**src/rtl/vec_pkg.sv**
```systemverilog
// Shared types and constants for the vector round engine: opcodes, FSM states
// and config register addresses.
package vec_pkg;

  typedef enum logic [2:0] {
    PASS = 3'd0,
    ROL  = 3'd1,
    ROR  = 3'd2,
    ADD  = 3'd3,
    SUB  = 3'd4,
    XOR  = 3'd5,
    RSV6 = 3'd6,
    RSV7 = 3'd7
  } op_e;

  typedef enum logic [1:0] {
    IDLE = 2'd0,
    RUN  = 2'd1,
    DONE = 2'd2
  } state_e;

  localparam int CFG_SHAMT = 0;
  localparam int CFG_XKEY  = 1;
  localparam int CFG_ADDC0 = 2;

  function automatic logic is_reserved(input op_e op);
    return (op == RSV6) || (op == RSV7);
  endfunction

endpackage

```
**src/rtl/vec_round_lane.sv**
```systemverilog
// One lane, one round: applies the selected operation to a single LANE_W-bit
// element. Disabled lanes and reserved opcodes pass the input through.
module vec_round_lane
  import vec_pkg::*;
#(
  parameter int LANE_W = 8
) (
  input  logic [LANE_W-1:0] din,
  input  op_e               op,
  input  logic              en,
  input  logic [LANE_W-1:0] shamt,
  input  logic [LANE_W-1:0] xkey,
  input  logic [LANE_W-1:0] addc,
  output logic [LANE_W-1:0] dout
);

  int unsigned sh;

  always_comb begin
    sh   = int'(shamt) % LANE_W;
    dout = din;
    if (en) begin
      case (op)
        // a shift by the full width yields zero, so sh == 0 rotates cleanly
        ROL:     dout = (din << sh) | (din >> (LANE_W - sh));
        ROR:     dout = (din >> sh) | (din << (LANE_W - sh));
        ADD:     dout = din + addc;
        SUB:     dout = din - addc;
        XOR:     dout = din ^ xkey;
        default: dout = din;
      endcase
    end
  end

endmodule

```
**src/rtl/vec_round_engine.sv**
```systemverilog
// Multi-round lane-wise vector execute stage with runtime-writable operand
// constants that are snapshotted per operation.
module vec_round_engine
  import vec_pkg::*;
#(
  parameter int                        LANES      = 8,
  parameter int                        LANE_W     = 8,
  parameter int                        RND_W      = 4,
  parameter logic [LANES*LANE_W-1:0]   ADD_INIT   = 64'hEE43_9ADB_03C9_F70D,
  parameter int                        SHAMT_INIT = 3,
  parameter logic [LANE_W-1:0]         XKEY_INIT  = 8'hAC,
  localparam int                       AW         = $clog2(LANES + 2),
  localparam int                       VW         = LANES * LANE_W
) (
  input  logic              clk,
  input  logic              rst,
  input  logic              in_valid,
  output logic              in_ready,
  input  logic [VW-1:0]     in_vec,
  input  logic [2:0]        in_op,
  input  logic [RND_W-1:0]  in_rounds,
  input  logic [LANES-1:0]  in_mask,
  output logic              out_valid,
  input  logic              out_ready,
  output logic [VW-1:0]     out_vec,
  output logic              out_err,
  input  logic              cfg_we,
  input  logic [AW-1:0]     cfg_addr,
  input  logic [LANE_W-1:0] cfg_wdata
);

  // Handshakes: a transfer happens on a rising edge where valid && ready.
  // in_ready is high only in IDLE; out_valid, once high, holds out_vec and
  // out_err stable until the edge where out_ready is also high.

  state_e             state;
  logic [VW-1:0]      work, next_work;
  logic [VW-1:0]      addc, sh_addc;
  logic [LANE_W-1:0]  shamt, xkey, sh_shamt, sh_xkey;
  op_e                op_q;
  logic [LANES-1:0]   mask_q;
  logic [RND_W-1:0]   cnt;
  int                 cfg_idx;

  assign cfg_idx = int'(cfg_addr);
  assign out_vec = work;

  always_ff @(posedge clk) begin
    if (rst) begin
      shamt <= LANE_W'(SHAMT_INIT);
      xkey  <= XKEY_INIT;
      addc  <= ADD_INIT;
    end else if (cfg_we) begin
      if (cfg_idx == CFG_SHAMT) shamt <= cfg_wdata;
      if (cfg_idx == CFG_XKEY)  xkey  <= cfg_wdata;
      for (int i = 0; i < LANES; i++)
        if (cfg_idx == CFG_ADDC0 + i) addc[i*LANE_W +: LANE_W] <= cfg_wdata;
    end
  end

  for (genvar g = 0; g < LANES; g++) begin : g_lane
    vec_round_lane #(.LANE_W(LANE_W)) u_lane (
      .din   (work[g*LANE_W +: LANE_W]),
      .op    (op_q),
      .en    (mask_q[g]),
      .shamt (sh_shamt),
      .xkey  (sh_xkey),
      .addc  (sh_addc[g*LANE_W +: LANE_W]),
      .dout  (next_work[g*LANE_W +: LANE_W])
    );
  end

  always_ff @(posedge clk) begin
    if (rst) begin
      state     <= IDLE;
      in_ready  <= 1'b1;
      out_valid <= 1'b0;
      out_err   <= 1'b0;
      work      <= '0;
      op_q      <= PASS;
      mask_q    <= '0;
      cnt       <= '0;
      sh_shamt  <= '0;
      sh_xkey   <= '0;
      sh_addc   <= '0;
    end else begin
      case (state)
        IDLE: begin
          if (in_valid) begin
            work     <= in_vec;
            op_q     <= op_e'(in_op);
            mask_q   <= in_mask;
            cnt      <= in_rounds;
            sh_shamt <= shamt;
            sh_xkey  <= xkey;
            sh_addc  <= addc;
            out_err  <= is_reserved(op_e'(in_op));
            in_ready <= 1'b0;
            state    <= (in_rounds == '0) ? DONE : RUN;
          end
        end
        RUN: begin
          work <= next_work;
          cnt  <= cnt - RND_W'(1);
          if (cnt == RND_W'(1)) state <= DONE;
        end
        DONE: begin
          // out_valid rises one cycle after entering DONE
          out_valid <= 1'b1;
          if (out_valid && out_ready) begin
            out_valid <= 1'b0;
            out_err   <= 1'b0;
            in_ready  <= 1'b1;
            state     <= IDLE;
          end
        end
        default: state <= IDLE;
      endcase
    end
  end

endmodule

```
**config.mk**
```make
export PLATFORM = asap7
export DESIGN_NAME = vec_round_engine
export DESIGN_NICKNAME = d
export VERILOG_FILES = /design/src/rtl/vec_pkg.sv /design/src/rtl/vec_round_lane.sv /design/src/rtl/vec_round_engine.sv
export SDC_FILE = /design/constraint.sdc
export NUM_CORES = 1
export LEC_CHECK = 0
export BUFFER_PORTS_ARGS = -buffer_cell BUFx4_ASAP7_75t_R
export CAP_MARGIN = 20
export CORE_AREA = 1.2 1.2 26.2 26.4
export CORNER = TC
export CTS_CLUSTER_DIAMETER = 50
export DETAILED_ROUTE_END_ITERATION = 6
export DIE_AREA = 0 0 27.4 27.6
export GPL_TIMING_DRIVEN = 0
export PLACE_DENSITY = 0.75
export SYNTH_ARGS = -nofsm -noshare
export SYNTH_HDL_FRONTEND = slang
export SYNTH_SLANG_ARGS = --single-unit
```
**constraint.sdc**
```tcl
# times in ps, capacitances in fF
create_clock -name clk -period 675 [get_ports clk]
set_input_delay 67.5 -clock clk [delete_from_list [all_inputs] [get_ports clk]]
set_output_delay 67.5 -clock clk [all_outputs]
set_load 2 [all_outputs]
```
==> run metrics, run 1 <==
status finished, final reports clean; Worst Hold Class input pin to flip-flop; final wirelength 14.3 mm; Required @ worst endpoint approximately 750 ps; placer's final routability congestion estimate 0.809; TritonCTS buffer count 15; clock latency at the later pin of the worst-skew pair slightly above 90 ps; floorplan core area between 600 and 700 sq um; setup TNS 0 ps; Sinks on Clock Net 234; Reg clk slew, reported paths 18 ps; total power per unit cell area 6620 mW/mm^2; portion of the clock cycle consumed by the worst path in the final layout 73.6%; sequential cell area fraction in the yosys report 20.1%; post-route standard cell area excluding fillers 368 sq um; Inst Count DP 3280; CP endpoint kind flip-flop; logic gate share of total power 64.7%; maximum clock rate 2.01 GHz; vias in the first global route ~28000; type of origin of the critical path flip-flop; arrival time worst endpoint around 570 ps; most frequent cells in the layout 335 x AO21x1, 319 x OA211x2, 313 x NAND2x1; proportion of layout cells with a drive suffix above 1 a little under half; chip height 27.6 um; num ports 163; Filler cells ~3500; async set-or-reset flop fraction in the synthesized netlist 0%; Post-CTS Setup Inserts 0; total net switching power 1.05 mW; wire per inst 4.33 um; starting utilization of the core area a little over half; # port buffers 159; DP Area about 360 sq um; internal power component 1.39 mW; leading cell type in the layout, fill and taps excluded AO21x1; Synthesized Nets 3041; GRT Residual Overflow 0; maximum number of pins on one net before global-route repair 26; fin. max-slew vios 0; Synth Instances 2937; clock power share between 10% and 20%; distinct cell type count after synthesis 46; H-tree depth 1; worst ir drop on vdd between 2 and 2.5 mV; global-route wire length before repair 19.1 mm; Die Footprint 756 sq um; TritonCTS clock tree built; critical path class flip-flop to flip-flop; row count 92; warnings from Yosys 1; Final Critical Period 497 ps; Longest Clk Path Bufs 3; starting DRC count in detailed routing about 1300; drt drc 0; Routed Antenna Nets 0; count of antenna diodes in the layout 0; post-CTS resize count 0; synthesized area divided by synthesized cell count approximately 0.12 sq um; Post-DP HPWL about 11 mm; total of max-cap violations 0; via count 34300; global-route usage over all layers 21.4%; Final Hold Viols 0; P_leak roughly 320 nW; number of synthesized register bits 234; number of standard cells in the layout, taps in and fillers out 3306; slew at the pin closest to its max-slew limit 162 ps; number of iterations in the first detailed-routing pass 6; via count normalized by instance count 10.4; total of hold buffers inserted after clock tree synthesis 0; primary flip-flop cell chosen by synthesis mapping DFFHQNx1; switching share of power 43.0%; combined area of the multi-input logic cells 240 sq um; P&R area growth vs syn 8.41%; total standard cell area after synthesis ~340 sq um; setup repair after global routing missed its margin false; final count of negative-setup-slack endpoints 0; final clock skew 10.8 ps; Max-Slew Margin vs Limit about half; biggest fanout along the worst timing path 10; Clock Tree Root BUFx8; area occupied by registers slightly below 70 sq um; Final #Nets ~3200; power share of the sequential group 21.1%; DIE WIDTH roughly 27 um
[cells in the mapped netlist (all sizes together), types with 22 or more instances]
library cell / count / share of area (%)
XOR2: 67 / 3.2
NAND2: 313 / 8.1
OR2: 90 / 2.3
AND2: 130 / 3.4
OAI21: 41 / 1.4
MAJ: 22 / 0.85
OR3: 99 / 2.6
DFFHQN: 234 / 20
INV: 210 / 2.7
AOI21: 40 / 1.4
AO221: 76 / 3.3
AO22: 22 / 0.85
AO21: 335 / 8.6
AO32: 58 / 2.0
BUF: 299 / 6.6
NOR2: 67 / 1.7
OA21: 158 / 4.8
OA211: 319 / 11
XNOR2: 127 / 6.0
AND3: 61 / 1.6
[path summary, 6_finish.rpt]
path	start	cells past startpoint	to	slack [ps]
setup / recovery	op_q[1]	9	out_vec[7]	178
hold / removal	in_vec[38]	3	out_vec[38]	12
setup reg to reg	op_q[1]	9	out_vec[7]	178
hold reg to reg	in_ready	2	in_ready	66
[final cells by class]
cell class	instances	area share, %
buffer	299	6.09
clock buffer	19	1.40
clock inverter	7	0.487
inverter	210	2.51
multi-input combinational	2194	65.1
sequential	234	18.5
tap	184	1.46
timing repair buffer	159	4.41
[state kept, by name (all words and copies together), names as in the netlist, 2 cells and up]
| signal | flops |
|---|---|
| sh_xkey | 8 |
| xkey | 8 |
| cnt | 4 |
| addc | 64 |
| state | 2 |
| mask_q | 8 |
| shamt | 3 |
| sh_shamt | 3 |
| op_q | 3 |
| out_vec | 64 |
| sh_addc | 64 |
[worst max-delay path, stage by stage, from the launching register on]
cell	delay, ps
DFFHQNx1	80
BUFx2	48
BUFx2	42
OR3x1	46
NAND2x1	38
BUFx2	53
BUFx2	56
AND2x2	53
AND3x1	35
OA21x2	23
[power groups by stage]
stage	sequential (mW)	combinational (mW)	clock [mW]
floorplan	0.519	1.23	0
global placement	0.526	1.50	0
detailed placement	0.527	1.51	0
CTS	0.513	1.52	0.341
global route	0.515	1.58	0.355
finish	0.513	1.57	0.346
[logic make-up (layout without fill, tap and decap cells)]
group / count (synthesis) / count (layout) / share of synthesized area, %
adders and majority gates: 30 / 30 / 1.33
DFF: 234 / 234 / 20.1
xor gates and xnor gates: 194 / 194 / 9.20
AOI/OAI and AO/OA: 1159 / 1159 / 38.7
and+or+nand+nor: 811 / 811 / 21.3
buffers and inverters: 509 / 694 / 9.32
[metrics by stage]
step	power, mW	setup WS [ps]	util [%]	hold WS, ps
6_report	2.43	178	59.4	12.4
5_1_grt	2.45	185	59.4	10.8
4_1_cts	2.37	202	59.4	9.72
3_5_place_dp	2.04	199	58.2	66.1
3_3_place_gp	2.02	200	58.2	66.0
2_1_floorplan	1.75	250	-	69.7
[routing by layer]
layer  up-vias  global-route usage [%]  routed length [um]
M2       17200                    40.4                3710
M7           -                   0.650                  49
M1       10900                       -                   -
M6          26                    1.46                 240
M3        4676                    39.1                5940
M5         227                    10.9                1340
M4        1335                    14.2                3020
No activity file was read; power rests on OpenSTA's default activity.
==> run 2, diff against run 1 <==
--- a/config.mk
+++ b/config.mk
@@ -13,7 +13,7 @@
 export DETAILED_ROUTE_END_ITERATION = 6
 export DIE_AREA = 0 0 27.4 27.6
 export GPL_TIMING_DRIVEN = 0
-export PLACE_DENSITY = 0.75
+export PLACE_DENSITY = 0.78
 export SYNTH_ARGS = -nofsm -noshare
 export SYNTH_HDL_FRONTEND = slang
 export SYNTH_SLANG_ARGS = --single-unit
==> constraint.sdc (replaced) <==
# times in ps, capacitances in fF
create_clock -name clk -period 420 [get_ports clk]
set_input_delay 42 -clock clk [delete_from_list [all_inputs] [get_ports clk]]
set_output_delay 42 -clock clk [all_outputs]
set_load 2 [all_outputs]
==> run metrics, run 2 (synthesis results as in run 1) <==
largest incremental delay on the critical path 56 ps; starting utilization of the core area a little over half; Filler cells 3321; maximum clock rate about 2.3 GHz; clock power share 14.2%; portion of the clock cycle consumed by the worst path in the final layout 104%; highest-delay cell along the critical path OA211x2; Final #Nets 3257; TritonCTS buffer count 15; Worst Hold Class input pin to flip-flop; Sinks on Clock Net 234; vias in the first global route ~29000; num ports 163; logic gate share of total power approximately 65%; Required @ worst endpoint slightly above 500 ps; Clock Tree Root BUFx8; maximum number of pins on one net before global-route repair 25; via count roughly 35000; # port buffers 159; Die Footprint 756 sq um; leading cell type in the layout, fill and taps excluded AO21x1; global-route wire length before repair approximately 19 mm; TritonCTS clock tree built; count of antenna diodes in the layout 0; total net switching power 1.67 mW; wire per inst 4.20 um; status finished, violations left; biggest fanout along the worst timing path 10; switching share of power 42.0%; count of buffering cells on the critical path with inverters included 4; CP endpoint kind flip-flop; H-tree depth 1; drt drc 0; internal power component about 2.3 mW; critical path class flip-flop to flip-flop; Max-Slew Margin vs Limit 53.0%; final count of negative-setup-slack endpoints 37; PnR worst setup slack -16.4 ps; arrival time worst endpoint roughly 520 ps; global-route usage over all layers 20.9%; gate family responsible for the most delay along the worst path compound AO/OA/AOI/OAI gates; fin. max-slew vios 0; number of iterations in the first detailed-routing pass 5; P&R area growth vs syn 9.87%; post-route total power 3.97 mW; failing checks negative setup slack; final wirelength 14.0 mm; Routed Antenna Nets 0; proportion of layout cells with a drive suffix above 1 47.7%; Post-DP HPWL 10.6 mm; total power per unit cell area about 11000 mW/mm^2; setup repair after global routing missed its margin true; final hold slack 2.87 ps; cell-by-cell listing of the critical path BUFx3 > BUFx2 > BUFx2 > BUFx2 > OA211x2 > AOI21x1 > AOI211x1 > OA21x2 > AO21x1 > OA211x2; total of max-cap violations 0; placer's final routability congestion estimate 0.851; Longest Clk Path Bufs 3; starting DRC count in detailed routing approximately 1500; power share of the sequential group 20.9%; floorplan core area 620 sq um; via count normalized by instance count 10.3; cell mode on critical path BUFx2; Reg clk slew, reported paths approximately 18 ps; final clock skew 7.48 ps; type of origin of the critical path flip-flop; clock latency at the later pin of the worst-skew pair between 80 and 90 ps; slew at the pin closest to its max-slew limit 150 ps; P_leak 333 nW; DIE WIDTH roughly 27 um; Final Critical Period between 400 and 500 ps; GRT Residual Overflow 0; chip height 27.6 um; most frequent cells in the layout 334 x AO21x1, 319 x OA211x2, 310 x NAND2x1; worst ir drop on vdd 3.95 mV; Final Hold Viols 0; row count 92
run 2: cell types whose count changed in the layout (fill, tap and decap cells not counted), moves of 3 or more:
cell / previous run / this run
NAND2x1: 313 / 310
INVx1: 207 / 204
BUFx2: 278 / 241
NAND2x2: 0 / 3
BUFx4f: 1 / 11
BUFx3: 18 / 78
INVx2: 2 / 5
BUFx6f: 4 / 11
run 2: per-stage QoR:
stage | cell area (sq um) | setup TNS (ps) | util [%] | setup WS, ps | std cells
3_3_place_gp | 361 | -920 | 58.3 | -42.7 | 3280
4_1_cts | 371 | -6.99 | 59.8 | -4.54 | 3334
2_1_floorplan | 339 | 0 | - | 3.16 | 2937
3_5_place_dp | 361 | -946 | 58.3 | -41.6 | 3280
5_1_grt | 373 | -128 | 60.2 | -14.0 | 3345
6_report | 373 | -192 | 60.2 | -16.4 | 3345
run 2: cell type report:
| type | count | area [sq um] | area share [%] |
|---|---|---|---|
| sequential | 234 | 68.3 | 18.3 |
| clock inverter | 4 | 0.656 | 0.176 |
| multi-input combinational | 2194 | 240 | 64.3 |
| timing repair buffer | 200 | 19.8 | 5.31 |
| buffer | 298 | 23.7 | 6.36 |
| tap | 184 | 5.37 | 1.44 |
| inverter | 210 | 9.29 | 2.49 |
| clock buffer | 21 | 5.95 | 1.60 |
run 2: worst paths after layout:
kind | slack [ps] | endpoint | cells past startpoint | startpoint
worst min register to register | 66 | in_ready | 2 | in_ready
worst max-delay path | -16 | out_vec[58] | 10 | sh_shamt[1]
worst max register to register | -16 | out_vec[58] | 10 | sh_shamt[1]
worst min-delay path | 3 | addc[6] | 2 | cfg_wdata[6]
run 2: what timing repair did:
action / 4_1_cts / 5_1_grt
gates resized for setup: 29 / 53
gates cloned: 0 / 0
endpoints found under the hold margin: 13 / 0
endpoints found under the setup margin: 61 / 53
pin swaps: 13 / 51
setup buffers: 16 / 12
hold buffers: 13 / 0
run 2: power by group through the flow:
stage / Combinational, mW / Clock, mW / Sequential (mW)
after CTS: 2.45 / 0.557 / 0.826
after floorplan: 1.98 / 0 / 0.834
after global routing: 2.58 / 0.576 / 0.829
final: 2.58 / 0.564 / 0.828
after global placement: 2.40 / 0 / 0.846
after detailed placement: 2.43 / 0 / 0.848
run 2: layer usage:
metal	GRT usage [%]	vias up	wire length [um]
M1	-	10900	-
M2	39.4	16900	3500
M3	38.2	4941	5820
M4	14.1	1481	3070
M5	10.7	286	1310
M6	1.19	33	251
M7	1.15	-	85
==> run 3, diff against run 2 <==
--- a/config.mk
+++ b/config.mk
@@ -7,13 +7,14 @@
 export LEC_CHECK = 0
 export BUFFER_PORTS_ARGS = -buffer_cell BUFx4_ASAP7_75t_R
 export CAP_MARGIN = 20
-export CORE_AREA = 1.2 1.2 26.2 26.4
+export CORE_AREA = 1.2 1.2 27.4 27.6
 export CORNER = TC
 export CTS_CLUSTER_DIAMETER = 50
 export DETAILED_ROUTE_END_ITERATION = 6
-export DIE_AREA = 0 0 27.4 27.6
+export DIE_AREA = 0 0 28.6 28.8
 export GPL_TIMING_DRIVEN = 0
-export PLACE_DENSITY = 0.78
+export PLACE_DENSITY = 0.72
 export SYNTH_ARGS = -nofsm -noshare
 export SYNTH_HDL_FRONTEND = slang
 export SYNTH_SLANG_ARGS = --single-unit
+export TNS_END_PERCENT = 50
==> run metrics, run 3 (synthesis results as in run 1) <==
arrival time worst endpoint between 500 and 600 ps; Post-DP HPWL around 11 mm; count of antenna diodes in the layout 0; proportion of layout cells with a drive suffix above 1 47.6%; logic gate share of total power roughly 66%; Sinks on Clock Net 234; Critical R2R Launch op_q[1]; most frequent cells in the layout 334 x AO21x1, 319 x OA211x2, 310 x NAND2x1; TritonCTS clock tree built; DP Area between 300 and 400 sq um; cell mode on critical path XNOR2x2; reg-to-reg slack, setup -15 ps; Final #Nets about 3300; M3 WL post-DR between 6 and 7 mm; maximum number of pins on one net before global-route repair 25; switching share of power between 40% and 50%; final clock skew roughly 7.4 ps; worst ir drop on vdd 4.20 mV; TritonCTS buffer count 15; Die Footprint 824 sq um; Placement Setup Slack -40.8 ps; failing checks negative setup slack; GRT M3 Usage 37.5%; number of iterations in the first detailed-routing pass 6; M2 Use GR 38.8%; internal power component 2.24 mW; P&R area growth vs syn 9.87%; biggest fanout along the worst timing path 5; DIE WIDTH 28.6 um; Required @ worst endpoint 498 ps; Worst Hold Class input pin to flip-flop; global-route wire length before repair 19.3 mm; starting DRC count in detailed routing approximately 1200; total net switching power 1.67 mW; setup repair after global routing missed its margin true; starting utilization of the core area 49.6%; launch point of the worst hold path cfg_wdata[7]; floorplan core area 685 sq um; end of the worst register-to-register path out_vec[18]; Filler cells 3792; H-tree depth 1; clock latency at the later pin of the worst-skew pair 87 ps; gate family responsible for the most delay along the worst path compound AO/OA/AOI/OAI gates; fin. max-slew vios 0; via count normalized by instance count ~10; Final Util between 50% and 60%; vias in the first global route ~29000; wire length on M4 2.96 mm; length of routed wiring on M2 3.86 mm; GRT Residual Overflow 0; type of origin of the critical path flip-flop; num ports around 160; chip height roughly 29 um; clock power share a little over an eighth; Final Critical Period 435 ps; drt drc 0; final wirelength 14.4 mm; final count of negative-setup-slack endpoints 36; worst reg2reg path depth 11; row count 97; count of cells along the worst hold path 2; Max-Slew Margin vs Limit 55.6%; Routed Antenna Nets 0; global-route usage over all layers 19.8%; Reg clk slew, reported paths 20 ps; wire per inst about 4.2 um; hold-critical path endpoint addc[55]; slew at the pin closest to its max-slew limit around 140 ps; M4 track demand over resource in global routing 12.1%; critical path class flip-flop to flip-flop; Longest Clk Path Bufs 3; largest incremental delay on the critical path 79 ps; P_leak 330 nW; maximum clock rate 2.30 GHz; portion of the clock cycle consumed by the worst path in the final layout 103%; total power per unit cell area 10500 mW/mm^2; Final Hold Viols 0; status finished, violations left; PnR worst setup slack -14.6 ps; cell-by-cell listing of the critical path INVx3 > BUFx6f > OA31x2 > XNOR2x2 > FAx1 > XNOR2x2 > XNOR2x2 > AO221x1 > OR3x1 > OA21x2 > OA211x2; Clock Tree Root BUFx8; post-route standard cell area excluding fillers 373 sq um; total of max-cap violations 0; power share of the sequential group 21.2%; layer with the highest usage M2; placer's final routability congestion estimate 0.799; # port buffers roughly 160; leading cell type in the layout, fill and taps excluded AO21x1; count of buffering cells on the critical path with inverters included 2; highest-delay cell along the critical path DFFHQNx2; via count 34500; CP endpoint kind flip-flop
run 3: through the flow:
step	total power, mW	instances	hold WS [ps]	TNS, ps
after floorplan	2.81	2937	56.0	0
after global placement	3.26	3339	65.9	-996
after detailed placement	3.29	3339	66.1	-1046
after CTS	3.80	3392	1.99	-7.94
after global routing	3.94	3397	2.72	-80.1
final	3.91	3397	5.34	-161
run 3: cell type report:
| type | count | area (sq um) | area share (%) |
|---|---|---|---|
| Sequential cell | 234 | 68.3 | 18.3 |
| Clock buffer | 19 | 5.07 | 1.36 |
| Buffer | 298 | 23.3 | 6.24 |
| Timing Repair Buffer | 193 | 19.2 | 5.16 |
| Multi-Input combinational cell | 2194 | 240 | 64.3 |
| Inverter | 210 | 9.32 | 2.50 |
| Clock inverter | 6 | 0.758 | 0.203 |
| Tap cell | 243 | 7.09 | 1.90 |
run 3: metal layers:
metal / part of all wire [%] / up-vias
M1: - / 10900
M2: 27 / 17500
M3: 43 / 4713
M4: 21 / 1245
M5: 8.5 / 165
M6: 1.1 / 7
M7: 0.062 / -
run 3: worst max-delay path by stage:
stage                     start          end  slack [ps]  depth (start not counted)
floorplan               op_q[1]  out_vec[60]           3                         13
global placement        op_q[1]  out_vec[30]         -41                         10
detailed placement      op_q[1]  out_vec[30]         -41                         10
CTS                 sh_shamt[0]  out_vec[36]          -2                         11
global route            op_q[1]  out_vec[38]         -12                         12
finish                  op_q[1]  out_vec[18]         -15                         11
run 3: power by group through the flow:
| stage | clock network (mW) | logic [mW] | registers (mW) |
|---|---|---|---|
| 6_report | 0.512 | 2.57 | 0.827 |
| 5_1_grt | 0.528 | 2.58 | 0.830 |
| 4_1_cts | 0.507 | 2.47 | 0.827 |
| 3_5_place_dp | 0 | 2.44 | 0.848 |
| 3_3_place_gp | 0 | 2.41 | 0.847 |
| 2_1_floorplan | 0 | 1.98 | 0.834 |
run 3: what timing repair did:
item,4_1_cts,5_1_grt
gates resized for setup,31,38
gates cloned,1,0
hold buffers,13,0
hold endpoints to repair,13,0
pin swaps,19,27
setup endpoints to repair,61,55
setup buffers,14,6
